## config.mk

```make
export PLATFORM = asap7
export DESIGN_NAME = seg_display_arbiter
export DESIGN_NICKNAME = d
export VERILOG_FILES = /design/src/rtl/seg_display_arbiter_pkg.sv /design/src/rtl/seg_display_arbiter_rr_pick.sv /design/src/rtl/seg_display_arbiter.sv
export SDC_FILE = /design/constraint.sdc
export NUM_CORES = 1
export LEC_CHECK = 0
export BUFFER_PORTS_ARGS = -buffer_cell BUFx2_ASAP7_75t_R
export CAP_MARGIN = 0
export CORE_ASPECT_RATIO = 0.75
export CORE_MARGIN = 1
export CORE_UTILIZATION = 25
export CORNER = BC
export CTS_BUF_LIST = BUFx16f_ASAP7_75t_R
export DETAILED_ROUTE_END_ITERATION = 16
export GPL_TIMING_DRIVEN = 0
export PLACE_DENSITY = 0.51
export SLEW_MARGIN = 20
export SYNTH_ARGS = -nofsm -noshare
export SYNTH_HDL_FRONTEND = slang
export SYNTH_HIERARCHICAL = 1
export SYNTH_MINIMUM_KEEP_SIZE = 0
export SYNTH_SLANG_ARGS = --single-unit
```

## constraint.sdc

```tcl
# times in ps, capacitances in fF
create_clock -name clk -period 315 [get_ports clk]
set_input_delay 63 -clock clk [delete_from_list [all_inputs] [get_ports clk]]
set_output_delay 63 -clock clk [all_outputs]
set_load 1 [all_outputs]
```

## src/rtl/seg_display_arbiter_pkg.sv

```systemverilog
// Shared state encoding, display limit and clamp helper for the display arbiter.
// Pure definitions: no latency, no flow control.
package seg_display_arbiter_pkg;

    typedef enum logic [1:0] {
        IDLE  = 2'd0,
        BLANK = 2'd1,
        SHOW  = 2'd2
    } arb_state_e;

    localparam int DISP_MAX = 9999;

    function automatic logic [15:0] clamp_val(input logic [15:0] v, input logic [15:0] max_v);
        return (v > max_v) ? max_v : v;
    endfunction

endpackage

```

## src/rtl/seg_display_arbiter_rr_pick.sv

```systemverilog
// Round-robin picker: first asserted request after last_owner, optionally skipping one index.
// Combinational, zero latency; no backpressure.
module rr_pick #(
    parameter  int N_REQ = 4,
    localparam int IW    = (N_REQ > 1) ? $clog2(N_REQ) : 1
) (
    input  logic [N_REQ-1:0] req,
    input  logic [IW-1:0]    last_owner,
    input  logic             excl_en,
    input  logic [IW-1:0]    excl_idx,
    output logic             found,
    output logic [IW-1:0]    idx
);

    logic [N_REQ-1:0] cand;
    logic [IW-1:0]    pos;

    // Walk from the farthest slot back to last_owner+1 so the nearest hit is written last.
    always_comb begin
        cand = req;
        if (excl_en) cand[excl_idx] = 1'b0;
        found = 1'b0;
        idx   = '0;
        pos   = '0;
        for (int k = N_REQ; k >= 1; k--) begin
            pos = IW'((int'(last_owner) + k) % N_REQ);
            if (cand[pos]) begin
                found = 1'b1;
                idx   = pos;
            end
        end
    end

endmodule

```

## src/rtl/seg_display_arbiter.sv

```systemverilog
// Shares one 4-digit display between N_REQ requesters: round-robin, minimum hold, blank gap.
// Latency: grant 1 cycle after req, value visible BLANK_CYCLES later; no backpressure, req is level-held.
module seg_display_arbiter
    import seg_display_arbiter_pkg::*;
#(
    parameter int N_REQ        = 4,
    parameter int HOLD_CYCLES  = 8,
    parameter int BLANK_CYCLES = 2,
    parameter int MAX_VAL      = DISP_MAX
) (
    input  logic                clk,
    input  logic                reset,
    input  logic [N_REQ-1:0]    req,
    input  logic [16*N_REQ-1:0] req_val,
    output logic [15:0]         disp_val,
    output logic                disp_blank,
    output logic [N_REQ-1:0]    grant,
    output logic                busy
);

    localparam int IW = (N_REQ > 1) ? $clog2(N_REQ) : 1;
    localparam int HW = (HOLD_CYCLES > 1) ? $clog2(HOLD_CYCLES) : 1;
    localparam int BW = (BLANK_CYCLES > 1) ? $clog2(BLANK_CYCLES) : 1;
    localparam logic [HW-1:0] HOLD_LAST  = HW'(HOLD_CYCLES - 1);
    localparam logic [BW-1:0] BLANK_LAST = BW'(BLANK_CYCLES - 1);

    arb_state_e       state_q;
    logic [IW-1:0]    owner_q;
    logic [HW-1:0]    hold_cnt_q;
    logic [BW-1:0]    blank_cnt_q;
    logic [15:0]      disp_val_q;
    logic             disp_blank_q;
    logic [N_REQ-1:0] grant_q;
    logic             busy_q;

    logic [15:0]      sel_val;
    logic [15:0]      disp_val_d;
    logic             owner_req;
    logic             hold_sat;
    logic             pick_found;
    logic [IW-1:0]    pick_idx;

    always_comb begin
        sel_val = '0;
        for (int i = 0; i < N_REQ; i++) begin
            if (owner_q == IW'(i)) sel_val = req_val[16*i +: 16];
        end
    end

    assign disp_val_d = clamp_val(sel_val, 16'(MAX_VAL));
    assign owner_req  = req[owner_q];
    assign hold_sat   = (hold_cnt_q == HOLD_LAST);

    // owner_q doubles as last_owner; while showing, the owner itself is not a successor.
    rr_pick #(.N_REQ(N_REQ)) u_pick (
        .req        (req),
        .last_owner (owner_q),
        .excl_en    (state_q == SHOW),
        .excl_idx   (owner_q),
        .found      (pick_found),
        .idx        (pick_idx)
    );

    always_ff @(posedge clk) begin
        if (reset) begin
            state_q      <= IDLE;
            owner_q      <= IW'(N_REQ - 1);
            hold_cnt_q   <= '0;
            blank_cnt_q  <= '0;
            disp_val_q   <= '0;
            disp_blank_q <= 1'b1;
            grant_q      <= '0;
            busy_q       <= 1'b0;
        end else begin
            case (state_q)
                IDLE: begin
                    if (pick_found) begin
                        state_q     <= BLANK;
                        owner_q     <= pick_idx;
                        grant_q     <= N_REQ'(1) << pick_idx;
                        blank_cnt_q <= '0;
                        busy_q      <= 1'b1;
                    end
                end
                BLANK: begin
                    blank_cnt_q <= blank_cnt_q + 1'b1;
                    if (!owner_req) begin
                        state_q <= IDLE;
                        grant_q <= '0;
                        busy_q  <= 1'b0;
                    end else if (blank_cnt_q == BLANK_LAST) begin
                        state_q      <= SHOW;
                        hold_cnt_q   <= '0;
                        disp_blank_q <= 1'b0;
                        disp_val_q   <= disp_val_d;
                    end
                end
                SHOW: begin
                    if (!hold_sat) hold_cnt_q <= hold_cnt_q + 1'b1;
                    if (!owner_req && !pick_found) begin
                        state_q      <= IDLE;
                        disp_blank_q <= 1'b1;
                        grant_q      <= '0;
                        busy_q       <= 1'b0;
                    end else if (pick_found && (!owner_req || hold_sat)) begin
                        // A departing owner forfeits the rest of its hold time.
                        state_q      <= BLANK;
                        owner_q      <= pick_idx;
                        grant_q      <= N_REQ'(1) << pick_idx;
                        blank_cnt_q  <= '0;
                        disp_blank_q <= 1'b1;
                    end else begin
                        disp_val_q <= disp_val_d;
                    end
                end
                default: begin
                    state_q      <= IDLE;
                    disp_blank_q <= 1'b1;
                    grant_q      <= '0;
                    busy_q       <= 1'b0;
                end
            endcase
        end
    end

    assign disp_val   = disp_val_q;
    assign disp_blank = disp_blank_q;
    assign grant      = grant_q;
    assign busy       = busy_q;

endmodule

```

==> results of run 1 <==
==> metal layers <==
| metal | share of wire [%] | vias to the layer above |
|---|---|---|
| M1 | - | 1237 |
| M2 | 45 | 1542 |
| M3 | 39 | 193 |
| M4 | 12 | 50 |
| M5 | 3.7 | 0 |
| M6 | 0 | 0 |
| M7 | 0 | - |
==> worst min path at each step <==
| stage | start | to | slack (ps) | depth (start not counted) |
|---|---|---|---|---|
| 2_1_floorplan | disp_val[0] | disp_val[0] | 41 | 1 |
| 3_3_place_gp | disp_val[1] | disp_val[1] | 42 | 1 |
| 3_5_place_dp | disp_val[2] | disp_val[2] | 42 | 1 |
| 4_1_cts | disp_val[8] | disp_val[8] | 43 | 1 |
| 5_1_grt | disp_val[2] | disp_val[2] | 45 | 1 |
| 6_report | disp_val[8] | disp_val[8] | 43 | 1 |
==> timing repair <==
action	in CTS	in global routing
hold buffers	0	0
resized for setup	3	2
setup endpoints to repair	14	10
setup buffers	4	0
hold endpoints to repair	0	0
pin swaps	1	0
cloned	0	0
==> worst max-delay path: stages, from the launching register on <==
cell	delay, ps
DFFHQNx1	37
BUFx6f	19
INVx3	11
NAND2x1	13
INVx2	15
INVx3	7
OR3x1	24
AO21x1	19
OR3x2	25
INVx1	10
OA211x2	22
AO21x2	17
AND2x2	29
AND4x1	25
AO32x1	18
==> power breakdown <==
part	switching [mW]	internal, mW
combinational	0.100	0.104
sequential	0.00659	0.147
clock	0.0515	0.0889
==> cell type report <==
type | instances | area [um^2]
fill | 680 | 89.9
multi-input combinational | 198 | 20.7
sequential | 28 | 8.18
timing repair buffer | 92 | 6.77
inverter | 60 | 2.74
buffer | 20 | 2.25
tap | 74 | 2.16
clock buffer | 3 | 0.962
tie | 2 | 0.0875
clock inverter | 1 | 0.0729
==> flip-flops by register name (all words and copies together), names as in the netlist <==
register and count:
busy 1, blank_cnt_q 1, disp_val 14, disp_blank 1
state_q 2, owner_q 2, grant 4, hold_cnt_q 3
==> metrics by stage <==
stage	utilization (%)	total power, mW	setup TNS (ps)	instances
global route	32.8	0.516	0	478
CTS	32.8	0.502	0	479
floorplan	-	0.317	0	309
finish	32.8	0.499	0	478
detailed placement	31.7	0.361	-236	471
global placement	31.7	0.361	-217	471
==> kinds of logic after synthesis <==
family / Yosys count / share of synthesized area [%]
other: 1 / 0.129
buffers and inverters: 81 / 14.7
XOR/XNOR: 1 / 0.474
AO/OA/AOI/OAI: 91 / 31.7
flip-flops: 28 / 24.1
AND/OR/NAND/NOR: 106 / 28.8
==> placed cells by master, fill, tap and decap left out, types with 3 or more instances in the layout <==
cell type	n
BUFx2	98
BUFx3	7
AO32x1	7
OR3x1	6
OR2x2	6
AND3x1	12
NAND2x1	35
INVx1	55
OA211x2	32
AO21x1	20
NOR2x1	20
AOI221x1	8
OR4x1	7
BUFx16f	3
AND2x2	8
DFFHQNx1	27
AND4x1	6
OA21x2	15
INVx3	4
BUFx6f	5
==> flow_summary.json, run 1 <==
{
  "m3_length_um": 339,
  "overflow": 0,
  "start_kind": "flop",
  "syn_to_final_growth_pct": 29.9,
  "use_m2_pct": 13.3,
  "fmax_ghz": 3.31,
  "diodes": 0,
  "finalWorstSetupSlack_ps": 12.9,
  "wl_m4_um": 101,
  "htreeDepth": 1,
  "io_buffers": 88,
  "start_util_pct": 25.3,
  "reg2reg_to": "disp_val[12]",
  "synth.most_common_cell": "INVx1",
  "ys.flop_type": "DFFHQNx1",
  "grt_usage_pct": 5.52,
  "wl_per_cell_um": 1.80,
  "fin_nets": 475,
  "period_needed_ps": 302,
  "dieArea_um2": 186,
  "grt_use_m4_pct": 3.31,
  "place_area_um2": 42.5,
  "worstPathRequired_ps": 337,
  "max-slew-margin-rel_pct": 82.0,
  "endpoint_kind": "flop",
  "r2r_slack_ps": 13,
  "worstSetupPathType": "flop to flop",
  "cts_root_buffer": "BUFx16f",
  "reg2reg_from": "state_q[1]",
  "dp_slack_ps": -22.4,
  "top_level_ports": 92,
  "syn_area_um2": 33.8,
  "ys_ff_latch": 28,
  "drt_wl_total_um": 861,
  "rows": 37,
  "fin_area_um2": 43.9,
  "grt_pass1_wl_um": 1360,
  "grt_max_degree": 19,
  "avgSynthCellArea_um2": 0.110,
  "dp_hpwl_um": 701,
  "m2Wirelength_um": 387,
  "synthCells": 308,
  "synth_common_cells": "INVx1, NAND2x1, OA211x2, DFFHQNx1, AO21x1",
  "post-route-period-util_pct": 95.9,
  "endpoint": "disp_val[12]",
  "slew_violations": 0,
  "vdd_drop_max_mv": 3.72,
  "rsz0062_at_grt": "false",
  "synthDominantCellAreaShare_pct": 24.1,
  "die_x_um": 15.4,
  "crit_fanout": 11,
  "cap_violations": 0,
  "rr_worst_depth": 14,
  "netlist_top_cells_area": "DFFHQNx1, OA211x2, NAND2x1",
  "worst_pin_slew_ps": 57.6,
  "startpoint": "state_q[1]",
  "drt_first_pass_iters": 4,
  "cts_buffers": 3,
  "p_leak_nw": 28.2,
  "fp.dieH_um": 12.1,
  "grt_pass1_vias": 2977,
  "hold_path.class": "flop to flop",
  "clock_skew_ps": 1.66,
  "ys_seq_area_share_pct": 24.1,
  "viasPerCell": 6.32,
  "drc": 0,
  "vias": 3022,
  "path_clk_slew_ps": 10,
  "async_flop_share_pct": 0,
  "core_area_um2": 134,
  "cts_tree": "done",
  "cp.arrival_ps": 324,
  "clock-sinks": 28,
  "finalHoldViolations": 0,
  "use_m3_pct": 9.23,
  "yosysWarnings": 33,
  "whs_ps": 42.8,
  "setup_violations": 0,
  "status": "finished clean",
  "drt_iter0_drc": 73,
  "cts_buffer_depth": 2,
  "power_per_cell_area_mw_per_mm2": 11400,
  "clock_latency_ps": 30,
  "synth_top_cell_by_area": "DFFHQNx1",
  "synth_cell_types": 33,
  "final_antenna_net_count": 0,
  "grt-busiest-layer": "M2",
  "place_congestion": 0.547,
  "drive_gt1_share_pct": 47.5
}
Power figures use the tool's default switching activity.
==> run 2, diff against run 1 <==
ABC_AREA = 1   (was unset)
CORE_MARGIN = unset   (was 1)
PLACE_DENSITY = 0.5   (was 0.51)
==> run 2 against run 1 <==
  * Sequential power rose by 25%
  * Sequential share of layout area is 4.2 points lower
  * Clock power about the same
  * Non-clock buffer count rose by 17
  * Hold slack got worse by 5.1 ps
  * Cell area is 30% higher
  * Largest power group unchanged
==> flow_summary.json, run 2 <==
{
  "syn_area_um2": 44.3,
  "clock-sinks": 28,
  "synth.most_common_cell": "INVx1",
  "dp_hpwl_um": 926,
  "diodes": 0,
  "wl_m4_um": 60,
  "hold_path.class": "flop to flop",
  "wl_per_cell_um": 1.81,
  "place_area_um2": 53.4,
  "viasPerCell": 6.09,
  "use_m3_pct": 9.63,
  "ys_seq_area_share_pct": 18.4,
  "synthDominantCellAreaShare_pct": 18.4,
  "m3_length_um": 448,
  "vias": 3605,
  "place_congestion": 0.526,
  "cts_root_buffer": "BUFx16f",
  "grt_use_m4_pct": 1.00,
  "layout_common_cells": "BUFx2, INVx1, OAI21x1",
  "cts_buffer_depth": 2,
  "io_buffers": 89,
  "vdd_drop_max_mv": 4.57,
  "netlist_top_cells_area": "DFFHQNx1, OAI21x1, AOI21x1",
  "max-slew-margin-rel_pct": 76.5,
  "endpoint_kind": "flop",
  "cts_buffers": 3,
  "start_util_pct": 25.5,
  "worst_pin_slew_ps": 75.2,
  "synth_common_cells": "INVx1, OAI21x1, NAND2x1, AOI21x1, NOR2x1",
  "rsz0062_at_grt": "false",
  "grt_pass1_wl_um": 1710,
  "worstSetupPathType": "flop to flop",
  "synth_top_cell_by_area": "DFFHQNx1",
  "top_level_ports": 92,
  "fp.dieH_um": 13.5,
  "grt_pass1_vias": 3443,
  "start_kind": "flop",
  "final_common_cell": "BUFx2",
  "drt_first_pass_iters": 2,
  "m2Wirelength_um": 497,
  "crit_fanout": 6,
  "drive_gt1_share_pct": 34.4,
  "synth_cell_types": 34,
  "r2r_slack_ps": 15,
  "period_needed_ps": 300,
  "rows": 42,
  "clock_skew_ps": 2.11,
  "grt-busiest-layer": "M2",
  "finalHoldViolations": 0,
  "grt_usage_pct": 5.69,
  "post-route-period-util_pct": 95.2,
  "fin_util_pct": 32.7,
  "cp.arrival_ps": 327,
  "worstPathRequired_ps": 342,
  "fin_nets": 579,
  "ys.flop_type": "DFFHQNx1",
  "synthCells": 389,
  "dp_slack_ps": -27.9,
  "drt_iter0_drc": 24,
  "fin_area_um2": 56.9,
  "syn_to_final_growth_pct": 28.3,
  "drc": 0,
  "use_m2_pct": 14.9,
  "total_power_mw": 1.27,
  "tns_ps": 0,
  "htreeDepth": 1,
  "avgSynthCellArea_um2": 0.114,
  "drt_wl_total_um": 1070,
  "path_clk_slew_ps": 10,
  "clock_latency_ps": 30,
  "grt_max_degree": 17,
  "cts_tree": "done",
  "largest_reg_flops": 14,
  "finalWorstSetupSlack_ps": 15.2,
  "ys_ff_latch": 28,
  "core_area_um2": 174,
  "status": "finished clean",
  "async_flop_share_pct": 0,
  "cap_violations": 0,
  "power_per_cell_area_mw_per_mm2": 22400,
  "yosysWarnings": 33,
  "overflow": 0,
  "setup_violations": 0,
  "final_antenna_net_count": 0,
  "p_leak_nw": 35.0,
  "die_x_um": 17.4,
  "fmax_ghz": 3.34,
  "slew_violations": 0,
  "dieArea_um2": 235
}
## run 2: cell types whose count changed in the layout (fill, tap and decap cells not counted), moves of 8 or more
cell / previous run / this run
NOR2x2: 2 / 10
INVx1: 55 / 72
BUFx3: 7 / 25
OA211x2: 32 / 0
OAI21x1: 1 / 61
AND3x1: 12 / 1
OA21x2: 15 / 6
AO21x1: 20 / 8
NAND3x1: 1 / 15
NOR2x1: 20 / 37
NAND2x1: 35 / 46
AOI21x1: 2 / 40
## run 2: power by group
group	internal [mW]	switching, mW	total [mW]
Sequential	0.180	0.0130	0.193
Combinational	0.348	0.592	0.940
Clock	0.0888	0.0511	0.140
Total	0.617	0.656	1.27
## run 2: what timing repair did
action | CTS | global route
hold buffers | 0 | 0
pin swaps | 2 | 5
setup endpoints to repair | 18 | 17
resized for setup | 5 | 4
endpoints found under the hold margin | 0 | 0
setup buffers | 4 | 21
## run 2: final cells by class
cell class,instances,area (um^2)
Tap cell,84,2.45
Buffer,15,2.27
Tie cell,2,0.0875
Clock buffer,3,0.962
Multi-Input combinational cell,262,29.7
Inverter,83,4.39
Fill cell,869,117
Clock inverter,1,0.0729
Timing Repair Buffer,114,8.73
Sequential cell,28,8.22
## run 2: critical path, cell delays in order, from the launching register on
cell and delay, ps:
DFFHQNx2 47, INVx2 9, NOR2x2 10, BUFx6f 17, INVx1 8, NOR2x1 9, AOI21x1 11, NAND2x1 15
NAND2x1 11, OR5x1 41, INVx2 12, NAND2x1 11, OAI22x1 30, NOR2x1 33, NAND2x1 19, AOI21x1 8
## run 2: worst paths after layout
check	startpoint	cells after the start	to
worst max-delay path	state_q[0]	15	grant[3]
worst min-delay path	hold_cnt_q[1]	1	hold_cnt_q[1]
worst max register to register	state_q[0]	15	grant[3]
worst min register to register	hold_cnt_q[1]	1	hold_cnt_q[1]
## run 2: routing by layer
layer  share of wire (%)  up-vias
M7                     0        -
M6                     0        0
M5                   6.0        0
M4                   5.6       64
M3                    42      163
M2                    46     1887
M1                     -     1491
## run 2: logic make-up after synthesis
family	share of synthesized area [%]
xor gates and xnor gates	0.362
buffers and inverters	14.6
and+or+nand+nor	28.6
AOI/OAI and AO/OA	37.9
DFF	18.4
other	0.0987
## run 2: through the flow
step | std cells | hold WS, ps
after floorplan | 390 | 35.5
after global placement | 563 | 36.6
after detailed placement | 563 | 37.5
after CTS | 571 | 37.7
after global routing | 592 | 39.8
final | 592 | 37.7
==> run 3, diff against run 2 <==
ABC_AREA = unset   (was 1)
PLACE_DENSITY = unset   (was 0.5)
PLACE_DENSITY_LB_ADDON = 0.3   (was unset)
SLEW_MARGIN = 5   (was 20)
==> run 3 against run 2 <==
  * Cell area decreased by 23%
  * Worst setup slack worse by 4.2 ps
  * Hold slack gained 5.4 ps
  * Die area is 21% lower
  * Highest routed layer unchanged
  * Critical path type unchanged
  * Sequential cell count unchanged
  * Routed wire length fell by 21%
  * Combinational power decreased by 78%
  * Cell count fell by 19%
  * Global-route usage shrank 0.22 points
  * First-iteration DRC count grew 67%
  * Non-clock buffer count fell by 16
  * Sequential share of layout area increased by 4.1 points
  * Critical endpoint is now disp_val[12]
==> flow_summary.json, run 3 (synthesis results as in run 1) <==
{
  "period_needed_ps": 304,
  "rsz0062_at_grt": "false",
  "fmax_ghz": 3.29,
  "drt_iter0_drc": 40,
  "cts_tree": "done",
  "viasPerCell": 6.35,
  "max-slew-margin-rel_pct": 81.7,
  "drt_first_pass_iters": 3,
  "clock-sinks": 28,
  "clock_latency_ps": 31,
  "grt_pass1_wl_um": 1350,
  "crit_chain": "BUFx6f > INVx3 > NAND2x1 > INVx2 > INVx3 > OR3x1 > AO21x1 > OR3x2 > INVx1 > OA211x2 > AO21x2 > AND2x2 > BUFx3 > AND4x1 > AO32x1",
  "worst_pin_slew_ps": 58.4,
  "place_congestion": 0.542,
  "routed.top_layer": "M5",
  "dp_hpwl_um": 694,
  "vias": 3041,
  "setup_violations": 0,
  "die_x_um": 15.4,
  "grt_pass1_vias": 2928,
  "dieArea_um2": 186,
  "fin_nets": 476,
  "largest_reg_flops": 14,
  "ctsHoldBuffers": 0,
  "final_common_cell": "BUFx2",
  "fp.dieH_um": 12.1,
  "layout_common_cells": "BUFx2, INVx1, NAND2x1",
  "fillers": 658,
  "regArea_um2": 8.18,
  "crit_slowest_cell": "DFFHQNx1",
  "finalHoldViolations": 0,
  "whs_ps": 43.1,
  "cpPeakStageDelay_ps": 37,
  "m2Wirelength_um": 382,
  "top_level_ports": 92,
  "status": "finished clean",
  "multi_input_area_um2": 20.7,
  "start_util_pct": 25.3,
  "worstPathRequired_ps": 340,
  "post-route-period-util_pct": 96.5,
  "clock_skew_ps": 2.87,
  "endpoint_kind": "flop",
  "total_power_mw": 0.499,
  "cap_violations": 0,
  "rows": 37,
  "drc": 0,
  "final_antenna_net_count": 0,
  "p_leak_nw": 28.3,
  "grt_usage_pct": 5.47,
  "cp.arrival_ps": 329,
  "m3_length_um": 336,
  "cts_buffers": 3,
  "path_clk_slew_ps": 13,
  "diodes": 0,
  "hold_path.class": "flop to flop",
  "htreeDepth": 1,
  "path_common_cell": "INVx3",
  "slew_violations": 0,
  "syn_to_final_growth_pct": 30.1,
  "worstSetupPathType": "flop to flop",
  "wl_per_cell_um": 1.77,
  "io_buffers": 88,
  "vdd_drop_max_mv": 3.37,
  "drt_wl_total_um": 850,
  "crit_fanout": 10,
  "core_area_um2": 134,
  "cts_buffer_depth": 2,
  "power_per_cell_area_mw_per_mm2": 11300,
  "cts_root_buffer": "BUFx16f",
  "start_kind": "flop",
  "overflow": 0,
  "wl_m4_um": 98,
  "grt_max_degree": 19,
  "drive_gt1_share_pct": 47.7
}
[run 3: cell types whose count changed in the layout (fill, tap and decap cells not counted), sizes merged, moves of 16 or more]
cell   previous run  this run
INV              83        61
OAI21            61         1
BUF             132       116
AOI21            40         2
NOR2             47        22
OA211             0        32
[run 3: worst max-delay path: cells and delay by family, from the launching register on]
kind,cells,cell delay [ps]
compound gates,4,76
buf+inv,6,79
flops,1,37
simple gates,5,104
[run 3: per-layer routing]
layer | global-route usage, % | vias up
M7 | 0 | -
M6 | 0 | 0
M5 | 1.63 | 0
M4 | 2.89 | 48
M3 | 9.10 | 185
M2 | 13.4 | 1569
M1 | - | 1239
[run 3: path summary, 6_finish.rpt]
check                                  from            to  slack, ps  cells after the start
worst min-delay path            disp_val[0]   disp_val[0]         43                      1
worst max-delay path             state_q[1]  disp_val[12]         11                     15
worst min register to register  disp_val[0]   disp_val[0]         43                      1
worst max register to register   state_q[1]  disp_val[12]         11                     15
[run 3: layout make-up]
class / count / area share, %
Inverter: 60 / 6.23
Tap cell: 74 / 4.90
Clock buffer: 3 / 2.19
Clock inverter: 1 / 0.166
Tie cell: 2 / 0.199
Sequential cell: 28 / 18.6
Timing Repair Buffer: 92 / 15.4
Buffer: 21 / 5.30
Multi-Input combinational cell: 198 / 47.1
[run 3: report_power, final]
| part | internal, mW | switching [mW] |
|---|---|---|
| Sequential | 0.147 | 0.00628 |
| Combinational | 0.105 | 0.101 |
| Clock | 0.0888 | 0.0514 |
| Total | 0.341 | 0.158 |
[run 3: per-stage QoR]
step	utilization [%]	cell area, um^2	setup slack, ps	setup TNS [ps]	std cells
after floorplan	-	33.9	2.27	0	309
after global placement	31.7	42.5	-20.9	-194	471
after detailed placement	31.7	42.5	-21.2	-202	471
after CTS	32.8	43.9	5.58	0	479
after global routing	32.9	44.0	0.277	0	479
final	32.9	44.0	11.0	0	479
[run 3: what timing repair did]
item	4_1_cts	5_1_grt
setup buffers	4	0
resized for setup	2	3
pin swaps	1	0
setup endpoints to repair	14	13
